## src/rtl/instruction_fetch_pkg.sv

```systemverilog
// rtl/instruction_fetch_pkg.sv - shared types and constants for the instruction fetch unit
package instruction_fetch_pkg;

    localparam int INST_BYTES = 4;
    localparam int ENTRY_BITS = 64;
    localparam logic [31:0] NOP_INSTRUCTION = 32'h0000_0013;

    typedef struct packed {
        logic [31:0] pc;
        logic [31:0] instruction;
    } fetch_entry_t;

endpackage

```

## src/rtl/fetch_fifo.sv

```systemverilog
// rtl/fetch_fifo.sv - {pc, instruction} buffer between fetch and decode; flush beats push and pop
import instruction_fetch_pkg::*;

module fetch_fifo #(
    parameter int DEPTH     = 4,
    parameter int LOG_DEPTH = 2
) (
    input  logic                  clock,
    input  logic                  reset,
    input  logic                  push,
    input  logic                  pop,
    input  logic                  flush,
    input  logic [ENTRY_BITS-1:0] push_entry,
    output logic [ENTRY_BITS-1:0] head_entry,
    output logic [LOG_DEPTH:0]    count,
    output logic                  full,
    output logic                  empty
);

    localparam logic [LOG_DEPTH:0] FULL_COUNT = (LOG_DEPTH + 1)'(DEPTH);

    logic [ENTRY_BITS-1:0] mem [DEPTH];
    logic [LOG_DEPTH-1:0]  head;
    logic [LOG_DEPTH-1:0]  tail;
    logic                  do_push;
    logic                  do_pop;

    assign full    = (count == FULL_COUNT);
    assign empty   = (count == '0);
    assign do_push = push & ~full;
    assign do_pop  = pop & ~empty;

    assign head_entry = mem[head];

    // Storage needs no reset: an entry is only observed once count covers it.
    always_ff @(posedge clock) begin
        if (!reset && !flush && do_push) begin
            mem[tail] <= push_entry;
        end
    end

    always_ff @(posedge clock) begin
        if (reset || flush) begin
            head  <= '0;
            tail  <= '0;
            count <= '0;
        end else begin
            if (do_push) begin
                tail <= tail + 1'b1;
            end
            if (do_pop) begin
                head <= head + 1'b1;
            end
            if (do_push && !do_pop) begin
                count <= count + 1'b1;
            end else if (do_pop && !do_push) begin
                count <= count - 1'b1;
            end
        end
    end

endmodule

```

## src/rtl/instruction_fetch_unit.sv

```systemverilog
// rtl/instruction_fetch_unit.sv - sequential fetch, cache request and decode buffer; IFU_PERF_COUNTERS_EN adds perf counters
import instruction_fetch_pkg::*;

module instruction_fetch_unit #(
    parameter logic [31:0] RESET_PC       = 32'h0000_0000,
    parameter int          FIFO_DEPTH     = 4,
    parameter int          LOG_FIFO_DEPTH = 2
) (
    input  logic        clock,
    input  logic        reset,
    output logic [31:0] cache_address,
    output logic        cache_read,
    input  logic [31:0] cache_instruction,
    input  logic        cache_waitrequest,
    input  logic        cache_inst_valid,
    input  logic        fetch_enable,
    input  logic        redirect_valid,
    input  logic [31:0] redirect_pc,
    output logic        decode_valid,
    output logic [31:0] decode_instruction,
    output logic [31:0] decode_pc,
`ifdef IFU_PERF_COUNTERS_EN
    output logic [31:0] perf_fetch_count,
    output logic [31:0] perf_stall_count,
`endif
    input  logic        decode_ready
);

    localparam logic [LOG_FIFO_DEPTH:0] FULL_COUNT = (LOG_FIFO_DEPTH + 1)'(FIFO_DEPTH);

    logic [31:0]               fetch_pc;
    logic                      completion;
    logic                      fifo_push;
    logic                      fifo_pop;
    logic                      fifo_full;
    logic                      fifo_empty;
    logic [LOG_FIFO_DEPTH:0]   fifo_count;
    fetch_entry_t              push_entry;
    fetch_entry_t              head_entry;

    assign cache_address = fetch_pc;
    assign cache_read    = ~reset & fetch_enable & ~redirect_valid & (fifo_count != FULL_COUNT);
    assign completion    = cache_read & ~cache_waitrequest & cache_inst_valid;

    assign push_entry = '{pc: fetch_pc, instruction: cache_instruction};
    assign fifo_push  = completion & ~fifo_full;
    assign fifo_pop   = decode_valid & decode_ready & ~redirect_valid;

    fetch_fifo #(
        .DEPTH     (FIFO_DEPTH),
        .LOG_DEPTH (LOG_FIFO_DEPTH)
    ) u_fetch_fifo (
        .clock      (clock),
        .reset      (reset),
        .push       (fifo_push),
        .pop        (fifo_pop),
        .flush      (redirect_valid),
        .push_entry (push_entry),
        .head_entry (head_entry),
        .count      (fifo_count),
        .full       (fifo_full),
        .empty      (fifo_empty)
    );

    assign decode_valid       = ~fifo_empty;
    assign decode_instruction = decode_valid ? head_entry.instruction : 32'h0;
    assign decode_pc          = decode_valid ? head_entry.pc : 32'h0;

    // The address advances only on completion, so a waiting request keeps it stable.
    always_ff @(posedge clock) begin
        if (reset) begin
            fetch_pc <= RESET_PC;
        end else if (redirect_valid) begin
            fetch_pc <= {redirect_pc[31:2], 2'b00};
        end else if (completion) begin
            fetch_pc <= fetch_pc + 32'(INST_BYTES);
        end
    end

`ifdef IFU_PERF_COUNTERS_EN
    always_ff @(posedge clock) begin
        if (reset) begin
            perf_fetch_count <= '0;
            perf_stall_count <= '0;
        end else begin
            if (completion) begin
                perf_fetch_count <= perf_fetch_count + 32'd1;
            end
            if (cache_read && !completion) begin
                perf_stall_count <= perf_stall_count + 32'd1;
            end
        end
    end
`endif

endmodule

```

## config.mk

```make
export PLATFORM = ihp-sg13g2
export DESIGN_NAME = instruction_fetch_unit
export DESIGN_NICKNAME = d
export VERILOG_FILES = /design/src/rtl/instruction_fetch_pkg.sv /design/src/rtl/fetch_fifo.sv /design/src/rtl/instruction_fetch_unit.sv
export SDC_FILE = /design/constraint.sdc
export NUM_CORES = 1
export LEC_CHECK = 0
export ABC_AREA = 1
export BUFFER_PORTS_ARGS = -buffer_cell sg13g2_buf_2
export CAP_MARGIN = 20
export CORE_ASPECT_RATIO = 1.25
export CORE_UTILIZATION = 59
export DETAILED_ROUTE_END_ITERATION = 12
export GPL_ROUTABILITY_DRIVEN = 0
export PLACE_DENSITY = 0.88
export SLEW_MARGIN = 20
export SYNTH_ARGS = -nofsm -noshare
export SYNTH_HDL_FRONTEND = slang
export SYNTH_SLANG_ARGS = --single-unit
```

## constraint.sdc

```tcl
create_clock -name clock -period 4.49 [get_ports clock]
set_input_delay 1.347 -clock clock [delete_from_list [all_inputs] [get_ports clock]]
set_output_delay 1.347 -clock clock [all_outputs]
set_load 0.05 [all_outputs]
```

Word level (Yosys, flattened, before mapping)
Memory sizes are Yosys's and may differ from the RTL's. A register that Yosys moved wholly into a read port is not among the register bits.
Index checks and enable logic that the tools add are counted.
- flip-flop bits (word level): 39
- RAM bits: 256
- memories kept: 1
- word-level logic and storage cells: 51
- input port bits: 71
- memory list (name ; words ; width ; read ports ; clocked after memory_dff ; wr ports ; RTL line ; text):
    u_fetch_fifo.mem ; 4 ; 64 ; 1 ; 1 ; 1 ; fetch_fifo.sv:22 ; logic [ENTRY_BITS-1:0] mem [DEPTH];
- add/subtract/negate cells: 5
- bitwise logic cells: 15
- reductions and logical operators: 13
- eq/ne operators: 2
- muxes and demuxes: 10
- operators with widths (operator ; number):
    2-to-1 mux 32 bit ; 4
    adder 32 x 3 -> 32 bit, second input constant ; 1
    bitwise AND 1 bit ; 10
    2-to-1 mux 3 bit ; 2
    NOT 1 bit ; 5
    adder 2 x 1 -> 2 bit, second input constant ; 2
    logical AND 1 bit ; 4
    zero test 1 bit ; 4
    2-to-1 mux 2 bit ; 2
    nonzero test 2 bit ; 2
    adder 3 x 1 -> 3 bit, second input constant ; 1
    equality test 3 bit, second input constant ; 1
    zero test 3 bit ; 1
    inequality test 3 bit, second input constant ; 1
    subtractor 3 x 1 -> 3 bit, second input constant ; 1
    2-to-1 mux 1 bit ; 2
    OR reduction 2 bit ; 1
    logical OR 1 bit ; 1

Logic depth before layout (Yosys ltp)
Gate-level depths: netlist of the first run.
- depth in word-level cells: 12
- depth in mapped cells: 16

By module
Synthesis of the first run repeated with hierarchy kept, for this count alone.
- cell total of the unflattened synthesis: 1617
- area, all modules: 26165.7 um^2
- modules (own cells, without submodules) (module ; times used ; area an instance (um^2) ; cells an instance ; seq. area each (um^2)):
    fetch_fifo ; 1 ; 22296.6 ; 1317 ; 12982.0
    instruction_fetch_unit ; 1 ; 3869.2 ; 300 ; 1469.7

Worst setup path after synthesis of the first run
OpenSTA, ideal clock, no wires.
- kind: input to output
- start point: input port redirect_valid
- end point: output port cache_read
- slack: 1.232 ns
- arrival time: 1.911 ns
- stages: 4
- buffers on the path: 1
- cell sequence: buf_1 > nor2_1 > nand2_1 > a21oi_1
- word-level cells in the longest chain between the ends: 3
- ends and longest elaborated chain (item ; RTL line ; text):
    from (decl) ; instruction_fetch_unit.sv:17 ; input logic redirect_valid,
    NOT 1 bit ; instruction_fetch_unit.sv:42 ; assign cache_read = ~reset & fetch_enable & ~redirect_valid & (fifo_count != FULL_COUNT);
    bitwise AND 1 bit (2 in a row) ; instruction_fetch_unit.sv:42 ;
    to (decl) ; instruction_fetch_unit.sv:12 ; output logic cache_read,
No other way between the ends.

==> reports/results.txt, run 1 <==
The number of placement rows was 60; the total buffers and inverters traversed by the critical path was 6. The launch point of the worst hold path is u_fetch_fifo.mem[0][59]. The share of the clock period used by the worst path came out at 74.1%. The net switching share of the total power was 15.8%. The via count normalized by instance count is 5.63, and the cell count of the worst reg-to-reg path is 16.

The post-route netlist has 10.9% of its cells at a drive strength greater than 1. Of the post-synthesis cell area, the part taken by muxes is 0%. Buffers added to address setup during post-CTS repair amount to 0. The sink of the worst hold path is u_fetch_fifo.mem[0][59].

The clock insertion delay at the later pin of the skew report came out at 0.30 ns. Sequential elements use 56.2% of the synthesized area. The area occupied by multi-input gates was 9170 µm².

Setup repair after global routing left no endpoint under its margin. The run gives 12010 as the via count of the first global-routing pass. For the maximum clock rate, the log shows 0.300 GHz.

The total power density per cell area came out at 198 nW/µm². The core region is 41700 µm². For the number of well-tap cells placed, the log shows 0. The Metal3 layer wire length in the routed design was 20.1 mm; the routed length per instance was 23.0 µm.

Synthesis produced a netlist whose cell count is 1609. For this design the total switching power over the nets is 963 µW. The synthesized netlist devotes 0.406% of its cell area to XOR and XNOR gates. In this run the critical register-to-register path is captured at cache_address[30]. The maximum single-stage delay on the critical path is 0.23 ns, and the pin count of the biggest net entering global routing is 9. The maximum fanout count along the critical path is 8, and the final antenna-violating net count is 0.

The required time at the worst-slack endpoint is 3.14 ns, and the arrival time of data at the critical path endpoint is 1.98 ns. The run gives 14100 µm² as the area taken by flip-flops and latches. The number of distinct library cells after synthesis was 26.

For the number of sinks driven by the clock tree, the log shows 287. The root buffer cell chosen for the clock tree is sg13g2_buf_8. 169 I/O pins were placed. Walking the worst path, the cells encountered are inv_1, buf_1, buf_1, buf_1, buf_1, a21oi_1, o21ai_1, a21oi_1, buf_2.

The path type of the worst min-delay path was reg -> reg. Number of inserted diodes: 0. The leakage power total is 0.868 µW.

Detailed placement finished with a half-perimeter wire length of 37.2 mm. The die is 219 µm wide. The post-route minimum period is 3.33 ns, and the max-fanout violation count is 0. TritonCTS built the clock tree.

The cell repeated most along the worst path is sg13g2_buf_1. Along the worst hold path, the cell count comes to 2. By area the synthesized netlist is led by sg13g2_dfrbpq_1 56%, sg13g2_o21ai_1 12%, sg13g2_nand2_1 8.1%. The area share of the largest cell type after synthesis works out to 56.2%.

The detailed router finished its first iteration with 726 violations. Clock skew on the completed layout was measured at 0.00767 ns. The largest individual stage delay along the critical path comes from the cell sg13g2_buf_1. The detailed-route DRC error count is 0. In this run the tool buffered the top-level ports with 162 buffer cells.

The Metal4 layer wire length in the routed design was 1.87 mm; the wire length of the first global-routing pass was 78.2 mm. Buffers inserted during clock tree synthesis total 45. Cell taking the most area after synthesis: sg13g2_dfrbpq_1.

Global routing consumed, over all layers together, 11.1% of the routing resources. The final number of max-transition violations was 0; the total setup violations reported at the end of the flow was 0. Compared with the post-synthesis result, the final layout area differs by 23.5%.

The part of the power in the clock network is 35.5%. Initial antenna violation count: 0. The run gives 12152 as the total vias in the final route. The number of gates given a new drive strength after cts is 0, and the detailed-routing wirelength on Metal2 is 27.5 mm. The run gives 1.16 ns as the post-layout worst setup margin.

Sequential cells burn 59.7% of the power. The average cell area after synthesis is 15.6 µm². The total number of yosys warnings was 1; the overall overflow remaining after global route was 0. Family with the most delay on the worst path: buffers and inverters. The total number of H-tree levels was 3. For the pin with the worst max-slew slack, the measured transition is 0.358 ns. For the number of hold violations in the final report, the log shows 0. After synthesis, the largest family of logic cells by area is compound AO/OA/AOI/OAI gates. The die covers 58100 µm².

The path type of the worst setup path was reg -> out. The post-cts hold buffer count was 0; the compound-cell area share of the yosys netlist was 18.5%. The run finished with clean final reports. Summed over all layers, the routed wires come to 49.6 mm.

The floorplan die height is 265 µm, and the peak ir drop on the vdd network is 3230 µV. The worst slew margin relative to its limit was 85.7%; the fraction of the mapped netlist area in simple logic gates was 17.7%. The clock transition time at the flip-flop clock pins of the worst setup and hold paths was 0.02 ns.

The highest routing layer actually used is Metal5. In this run the critical register-to-register path is launched from cache_address[2]. The tools report the final layout net count as 2226.

The initial core utilization is 60.0%, and the combined area of all synthesized cells is 25000 µm². The total internal power is 5150 µW, and the setup TNS after final layout is 0 ns. The kind of end point of the critical path was a primary output.

The number of max-cap violations is 0, and the number of iterations in the first detailed-routing pass is 5. Synthesis inferred 287 register bits. The clock passes through at most 3 buffers.

Across all register-to-register paths, the minimum setup slack is 1.44 ns. The worst setup path is launched from a flop. Timing analysis after detailed placement gives a worst setup slack of 1.21 ns. Counting buffers and inverters, the worst setup path is 9 cells deep. The combinational share of power was 4.8%. For the layout filler cell count, the log shows 1839.
[layout by cell type, fill, tap and decap left out, drive strengths merged]
cell type / netlist / layout
buf: 119 / 378
o21ai: 319 / 319
dfrbpq: 287 / 287
tiehi: 1 / 287
nand2: 282 / 282
a21oi: 156 / 156
inv: 149 / 150
nand2b: 124 / 124
nand3: 87 / 87
nor2: 23 / 23
a22oi: 23 / 23
nor3: 17 / 17
xnor2: 7 / 7
nand4: 5 / 5
nor2b: 4 / 4
a221oi: 4 / 4
tielo: 1 / 4
or2: 1 / 1
[flip-flops by register name (all words and copies together), names as in the netlist, named ones only]
signal              flops
u_fetch_fifo.count      3
u_fetch_fifo.head       2
u_fetch_fifo.mem      248
cache_address          30
u_fetch_fifo.tail       2
[metrics by stage]
| stage | std cells | area, µm² | total power (µW) | utilization (%) | hold WS, ns |
|---|---|---|---|---|---|
| global placement | 2108 | 28900 | 3940 | 69.2 | 0.275 |
| global route | 2158 | 30900 | 6260 | 74.1 | 0.298 |
| floorplan | 1898 | 27100 | 3870 | - | 0.266 |
| CTS | 2158 | 30900 | 6120 | 74.1 | 0.287 |
| finish | 2158 | 30900 | 6120 | 74.1 | 0.285 |
| detailed placement | 2108 | 28900 | 3960 | 69.2 | 0.278 |
[worst reg2reg max path: cells and delay by family, from the launching register on]
family | cells | stage delay (ns)
compound gates | 1 | 0.07
buf+inv | 1 | 0.10
flops | 1 | 0.25
simple gates | 14 | 2.50
[cell usage after synthesis (all sizes together)]
cell type / instances
nor2b: 4
nor3: 17
o21ai: 319
nand4: 5
dfrbpq: 287
nand3: 87
a21oi: 156
tielo: 1
nand2: 282
nand2b: 124
buf: 119
a221oi: 4
a22oi: 23
nor2: 23
or2: 1
inv: 149
tiehi: 1
xnor2: 7
[power groups by stage]
stage / combinational, µW / clock, µW / sequential [µW]
2_1_floorplan: 187 / 0 / 3690
3_3_place_gp: 272 / 0 / 3670
3_5_place_dp: 283 / 0 / 3680
4_1_cts: 288 / 2180 / 3650
5_1_grt: 330 / 2270 / 3660
6_report: 295 / 2170 / 3650
[worst max path at each step]
stage                   start                      end
2_1_floorplan  redirect_valid               cache_read
3_3_place_gp   redirect_valid   u_fetch_fifo.mem[1][0]
3_5_place_dp   redirect_valid  u_fetch_fifo.mem[1][12]
4_1_cts                  flop   decode_instruction[31]
5_1_grt                  flop   decode_instruction[31]
6_report                 flop   decode_instruction[27]
[layer usage]
metal | global-route usage (%) | up-vias
Metal1 | - | 6348
Metal2 | 30.0 | 5459
Metal3 | 16.0 | 341
Metal4 | 0.107 | 4
Metal5 | 0 | -
[cell families (layout without fill, tap and decap cells)]
logic type	Yosys count	after routing
simple gates	543	543
compound gates	502	502
flops	287	287
buf+inv	268	528
xor+xnor	7	7
other cells	2	291
[area by class of cell]
cell class / count / area share [%]
timing repair buffer: 329 / 8.69
multi-input combinational: 1052 / 29.7
clock inverter: 1 / 0.0176
sequential: 287 / 45.5
tie: 291 / 6.84
clock buffer: 49 / 6.56
inverter: 149 / 2.72
Note: power is estimated with default switching activity, not from simulation.
==> inputs of run 2 (changes only) <==
--- a/config.mk
+++ b/config.mk
@@ -9,10 +9,10 @@
 export BUFFER_PORTS_ARGS = -buffer_cell sg13g2_buf_2
 export CAP_MARGIN = 20
 export CORE_ASPECT_RATIO = 1.25
-export CORE_UTILIZATION = 59
+export CORE_UTILIZATION = 53
 export DETAILED_ROUTE_END_ITERATION = 12
 export GPL_ROUTABILITY_DRIVEN = 0
-export PLACE_DENSITY = 0.88
+export PLACE_DENSITY = 0.84
 export SLEW_MARGIN = 20
 export SYNTH_ARGS = -nofsm -noshare
 export SYNTH_HDL_FRONTEND = slang
==> constraint.sdc (replaced) <==
create_clock -name clock -period 2.8 [get_ports clock]
set_input_delay 0.84 -clock clock [delete_from_list [all_inputs] [get_ports clock]]
set_output_delay 0.84 -clock clock [all_outputs]
set_load 0.05 [all_outputs]
==> reports/results.txt, run 2 (same netlist as run 1, synthesis figures left out) <==
Setup violations remaining at the end of the flow were counted as 0. In this run the tightest slew margin relative to its limit is 86.8%. Terminus of the critical flop-to-flop path: cache_address[30].

The wire length reported by the detailed router is 48.4 mm, and the overall overflow remaining after global route is 0. The maximum single-stage delay on the critical path is 0.21 ns, and the sum of net half-perimeters after detailed placement is 37.3 mm. The die outline width works out to 229 µm. In the final layout, the share of cells above drive strength 1 is 11.5%. Timing would allow up to 0.387 GHz. The pin count of the biggest net entering global routing was 9; the clock insertion delay at the later pin of the skew report was 0.31 ns.

Clock root buffer master: sg13g2_buf_8. Hold repair after CTS inserted 0 buffers. The run gives 54.2% as the initial core utilization. For the number of placement rows, the log shows 63. The number of hold violations in the final report is 0. The flow ran to the end, and the final reports show no timing, DRC or antenna violations. The tools report the setup TNS after final layout as 0 ns. The worst setup path is launched from a flop. Sink of the worst hold path: u_fetch_fifo.mem[1][10]. The path type of the worst min-delay path is reg -> reg. For the final database, setup skew stands at 0.0114 ns. Across the run, the number of max-cap violations was 0. The startpoint identified for the worst hold timing path is u_fetch_fifo.mem[1][10]. For the pin with the worst max-slew slack, the measured transition is 0.332 ns. For the leakage power total, the log shows 1.12 µW. The final-layout worst hold slack came out at 0.284 ns. The run gives 12092 as the via count of the first global-routing pass. The register with the most flip-flops in the layout has 248 of them.

Input and output buffers added on the ports amount to 162. The library cell used most frequently in the layout, excluding fill and tap cells, is sg13g2_o21ai_1. Counting the buffers created by CTS gives 45.

The share of the clock period used by the worst path came out at 92.4%. The library cells used most frequently in the layout, excluding fill and tap cells, are 319 x sg13g2_o21ai_1, 287 x sg13g2_dfrbpq_1, 287 x sg13g2_tiehi, 279 x sg13g2_nand2_1, 179 x sg13g2_buf_1. Walking the worst path, the cells encountered are nand2_2, nor3_2, nand4_1, nor3_2, nand4_1, buf_2, nor3_2, nand4_1, buf_4, nor3_2, nand4_1, nor3_2, nand3_1, nor3_2, inv_1, nand2_2, nand3_1, a21oi_2.

The cell repeated most along the worst path is sg13g2_nor3_2. The total buffers and inverters traversed by the critical path came out at 3. The core region area is 46200 µm², and the cell count of the worst reg-to-reg path is 18. Clock-pin slew was measured on the worst setup and hold paths at 0.03 ns.

Using the TritonRoute via totals, the vias-per-cell ratio works out to 5.51. In this run the cell area measured after placement is 29100 µm². Excluding fillers, the count of instances in the completed layout stands at 2186. For the initial antenna violation count, the log shows 0. STA puts the critical path data arrival time at 2.77 ns. The slowest stage of the critical path is the sg13g2_nand4_1 cell. After detailed routing, the number of remaining DRC violations is 0. The routed length per instance came out at 22.1 µm.

The worst register-to-register path has a setup slack of 0.21 ns. For this block, the initial DRC count from the detailed router was 635. The run gives 23100 µV as the peak ir drop on the vdd network.

The run gives 0 as the final number of max-transition violations. TritonCTS built the clock tree. Of all nets on the critical path, the largest fanout is 4.

For the number of sinks driven by the clock tree, the log shows 287. The number of placed instances, taps included, is 2127. Pin placement for this block handled 169 I/O pins. Before antenna repair, the detailed router went through 5 iterations. The wire length of the first global-routing pass is 76.5 mm, and the final antenna-violating net count is 0. Source of the worst register-to-register timing path: cache_address[3].

The maximum clock path buffer count came out at 3. For the finished layout, the period the worst path requires is 2.59 ns. The floorplan die area was 63700 µm². For the layout filler cell count, the log shows 2233. The max-fanout violation count is 0, and the floorplan die height is 278 µm. The total vias in the final route was 12034; the required time at the worst-slack endpoint was 2.98 ns. The flow inserted 0 tap cells. Setup repair after global routing could not meet its margin everywhere. In this run the power density over the cells is 314 nW/µm².

Counting flops per register, the top entry is u_fetch_fifo.mem. The finished cells cover 31200 µm². The total number of H-tree levels came out at 3.

The hold-critical path depth was 2. From synthesis to final layout, the design area changed by 24.6%. The family with the most delay on the worst path is simple AND/OR/NAND/NOR gates. The worst setup path is captured at a flop. The tools report the number of inserted diodes as 0.

The path type of the worst setup path is reg -> reg. In the final design database the tool counted 2254 nets. In the global route stage, overall resource usage came out at 9.84%.
-- run 2: layout make-up --
cell class / instances / area (µm²) / share of cell area [%]
clock buffer: 49 / 2030 / 6.50
clock inverter: 1 / 5.44 / 0.0175
inverter: 149 / 842 / 2.70
multi-input combinational: 1052 / 9170 / 29.4
sequential: 287 / 14100 / 45.1
tie: 291 / 2110 / 6.78
timing repair buffer: 357 / 2950 / 9.47
-- run 2: per-layer routing --
| layer | track usage (%) | share of wire [%] | wire [µm] | vias up |
|---|---|---|---|---|
| Metal5 | 0 | 0.031 | 15 | - |
| Metal4 | 0.0202 | 3.1 | 1510 | 4 |
| Metal3 | 15.2 | 42 | 20500 | 261 |
| Metal2 | 25.0 | 55 | 26400 | 5360 |
| Metal1 | - | - | - | 6409 |
-- run 2: through the flow --
step,setup WS (ns),total power [µW],utilization (%)
floorplan,0.214,6210,-
global placement,0.185,6320,62.9
detailed placement,0.142,6350,62.9
CTS,0.0998,9820,67.3
global route,-0.0351,10000,67.5
finish,0.214,9800,67.5
-- run 2: what timing repair did --
action	CTS	global route
gates resized for setup	0	1
setup buffers	0	9
endpoints found under the setup margin	0	14
hold endpoints to repair	0	0
-- run 2: how the worst max path moves through the flow --
stage | start | end | slack, ns | cells after the start
finish | cache_address[3] | cache_address[30] | 0.21 | 18
global route | cache_address[3] | cache_address[30] | -0.04 | 18
CTS | cache_address[4] | cache_address[30] | 0.1 | 16
detailed placement | cache_address[4] | cache_address[30] | 0.14 | 16
global placement | cache_address[4] | cache_address[30] | 0.19 | 16
floorplan | redirect_valid | u_fetch_fifo.mem[3][11] | 0.21 | 11
-- run 2: worst min-delay path: stages (launching register included) --
cell and delay (ns):
sg13g2_dfrbpq_1 0.17, sg13g2_nand2_1 0.04, sg13g2_o21ai_1 0.04
-- run 2: report_power, final --
group / internal [µW] / switching (µW)
Sequential: 5790 / 63.8
Clock: 2300 / 1180
Combinational: 172 / 294
==> inputs of run 3 (changes only) <==
--- a/config.mk
+++ b/config.mk
@@ -12,7 +12,7 @@
 export CORE_UTILIZATION = 53
 export DETAILED_ROUTE_END_ITERATION = 12
 export GPL_ROUTABILITY_DRIVEN = 0
-export PLACE_DENSITY = 0.84
+export PLACE_DENSITY = 0.79
 export SLEW_MARGIN = 20
 export SYNTH_ARGS = -nofsm -noshare
 export SYNTH_HDL_FRONTEND = slang
==> reports/results.txt, run 3 (same netlist as run 1, synthesis figures left out) <==
Total instance count after detailed placement: 2136. The run gives 3 as the maximum clock path buffer count. The initial antenna violation count came out at 0. Tap insertion was completed with 0 tapcells. Worst slew margin relative to its limit: 87.3%.

The critical path goes through inv_4, nor3_2, nand4_1, nor3_2, nand4_1, nor3_2, nand4_1, buf_2, nor3_2, nand4_1, nor3_2, nand3_1, nor3_2, inv_1, nand2_2, nand3_1, a21oi_2. 0 antenna diodes ended up in the layout. The number of max-cap violations is 0.

Of all nets on the critical path, the largest fanout is 6. The path type of the worst setup path is reg -> reg. The tools report the number of hold violations in the final report as 0. The peak ir drop on the vdd network is 15100 µV. Setup repair after global routing could not meet its margin everywhere. The tools report the category of the worst setup path launch point as a flop.

Counting I/O delays and the setup requirement, the final critical path takes 2.63 ns. For this run, the detailed router's first-pass iteration total came to 4. The run finished with clean final reports.

The maximum clock rate is 0.380 GHz, and the final number of max-transition violations is 0. Clock latency on the worst-skew pair, taken at its later pin, is 0.30 ns. Dividing the detail-routed via count by the number of cells gives 5.55.

The worst hold path begins at u_fetch_fifo.mem[0][31]. The register with the most flip-flops in the final layout is u_fetch_fifo.mem. Of the total power, registers draw 59.5%.

The fraction of final layout cells sized beyond drive strength 1 came out at 12.1%. For the final routed database, the setup TNS stands at 0 ns. The pin count of the biggest net entering global routing was 9; the post-layout worst setup margin was 0.171 ns.

Kind of end point of the critical path: a flop. The minimum setup slack among reg-to-reg paths came out at 0.17 ns. Before CTS, the worst setup slack after placement is 0.144 ns.

TritonCTS built the clock tree. The HPWL after detailed placement is 38.0 mm. The tools report the violation count after the first detailed-route iteration as 686.

Net switching is 15.9% of the power. After detailed routing, the average wire length per cell comes to 22.6 µm. Summing all multi-input logic gate instances after layout gives 9170 µm². The clock root buffer master was sg13g2_buf_8. The run gives 169 as the I/O pin count. For this design the total switching power over the nets is 1560 µW.

Combinational cells account for 4.8% of the total power. The transition time of the tightest slew-check pin is 0.319 ns, and the arrival time of data at the critical path endpoint is 2.81 ns. The tools report the max-fanout violation count as 0. The initialized floorplan defines 63 standard-cell rows. The clock network is responsible for 35.7% of the overall power. The internal portion of the total power is 8260 µW. The floorplan step defined a die boundary enclosing 63700 µm². For the total number of H-tree levels, the log shows 3. The total setup violations reported at the end of the flow was 0. Global routing finished with a remaining overflow of 0. The most common cell after layout, fill and taps aside is sg13g2_o21ai_1. The worst clock skew is 0.00957 ns. The source of the worst register-to-register timing path is cache_address[4].

For this design the static power due to leakage is 1.11 µW. From bottom edge to top edge, the die measures 278 µm. The initial core utilization is 54.2%. The number of cells in the finished layout apart from fillers was 2190. Cell repeated most along the worst path: sg13g2_nor3_2. The worst hold path belongs to the class reg -> reg.

Maximum single-stage delay on the critical path: 0.23 ns. The slowest cell on the critical path was sg13g2_dfrbpq_1. The via count of the first global-routing pass is 12206, and the die outline width is 229 µm. The final layout net count is 2258, and the core region area is 46200 µm². Power spread over the standard cell area amounts to 314 nW/µm².

Once detail routing completed, the nets flagged for antenna violations numbered 0. The detailed-route DRC error count was 0. The area taken by flip-flops and latches is 14100 µm². The area growth from synthesis to layout came out at 24.9%.

In the layout the commonest cells are 319 x sg13g2_o21ai_1, 287 x sg13g2_tiehi, 286 x sg13g2_dfrbpq_1, 279 x sg13g2_nand2_1, 181 x sg13g2_buf_2. In this run, CTS created clock tree buffers numbering 45. In the finished design, the share of the clock period the worst path needs comes to 93.9%. For the wire length of the first global-routing pass, the log shows 77.6 mm. The filler cells instantiated in the layout total 2240.

The run gives 49.4 mm as the wire length reported by the detailed router. Clock-pin slew was measured on the worst setup and hold paths at 0.03 ns. The number of flip-flops in the largest register works out to 248.

The run gives 287 as the number of sinks driven by the clock tree. Across all layers, the routed design uses 12156 vias. The combined global-route utilization of all metal layers came out at 10.0%. The critical path starts at cache_address[4]. At the worst endpoint, the required time is 2.98 ns.

The count of buffers added on input and output ports is 162.
-- run 3: final timing paths --
kind / end / depth (start not counted)
setup / recovery: cache_address[30] / 17
hold / removal: u_fetch_fifo.mem[0][31] / 2
hold reg to reg: u_fetch_fifo.mem[0][31] / 2
setup reg to reg: cache_address[30] / 17
-- run 3: power groups by stage --
stage | clock network [µW] | registers (µW) | logic, µW
after floorplan | 0 | 5910 | 300
after global placement | 0 | 5890 | 441
after detailed placement | 0 | 5890 | 454
after CTS | 3520 | 5850 | 459
after global routing | 3670 | 5860 | 526
final | 3510 | 5850 | 468
-- run 3: repair_timing --
action                                  4_1_cts  5_1_grt
endpoints found under the setup margin        0       14
gates resized for setup                       0        5
hold buffers                                  0        0
setup buffers                                 0        4
-- run 3: per-stage QoR --
stage          total power [µW]  area (µm²)  hold WS, ns  util, %
3_3_place_gp               6330       29200        0.275     63.2
4_1_cts                    9830       31200        0.287     67.6
6_report                   9830       31200        0.284     67.7
5_1_grt                   10100       31200        0.300     67.7
3_5_place_dp               6350       29200        0.279     63.2
2_1_floorplan              6210       27100        0.266        -
-- run 3: area by class of cell --
class	instances	share of cell area (%)
Sequential cell	287	45.0
Multi-Input combinational cell	1052	29.3
Timing Repair Buffer	361	9.71
Tie cell	291	6.76
Clock buffer	49	6.49
Inverter	149	2.70
Clock inverter	1	0.0174
-- run 3: critical path, delay by kind of cell, from the launching register on --
family                 cells  cell delay, ns
AND/OR/NAND/NOR           13            1.91
flip-flops                 1            0.23
AO/OA/AOI/OAI              1            0.08
buffers and inverters      3            0.28
-- run 3: layer usage --
metal / GRT usage (%) / routed length [µm] / up-vias
Metal2: 25.9 / 27100 / 5500
Metal3: 15.2 / 20900 / 246
Metal4: 0.0875 / 1410 / 2
Metal5: 0 / 18 / -
Metal1: - / - / 6408
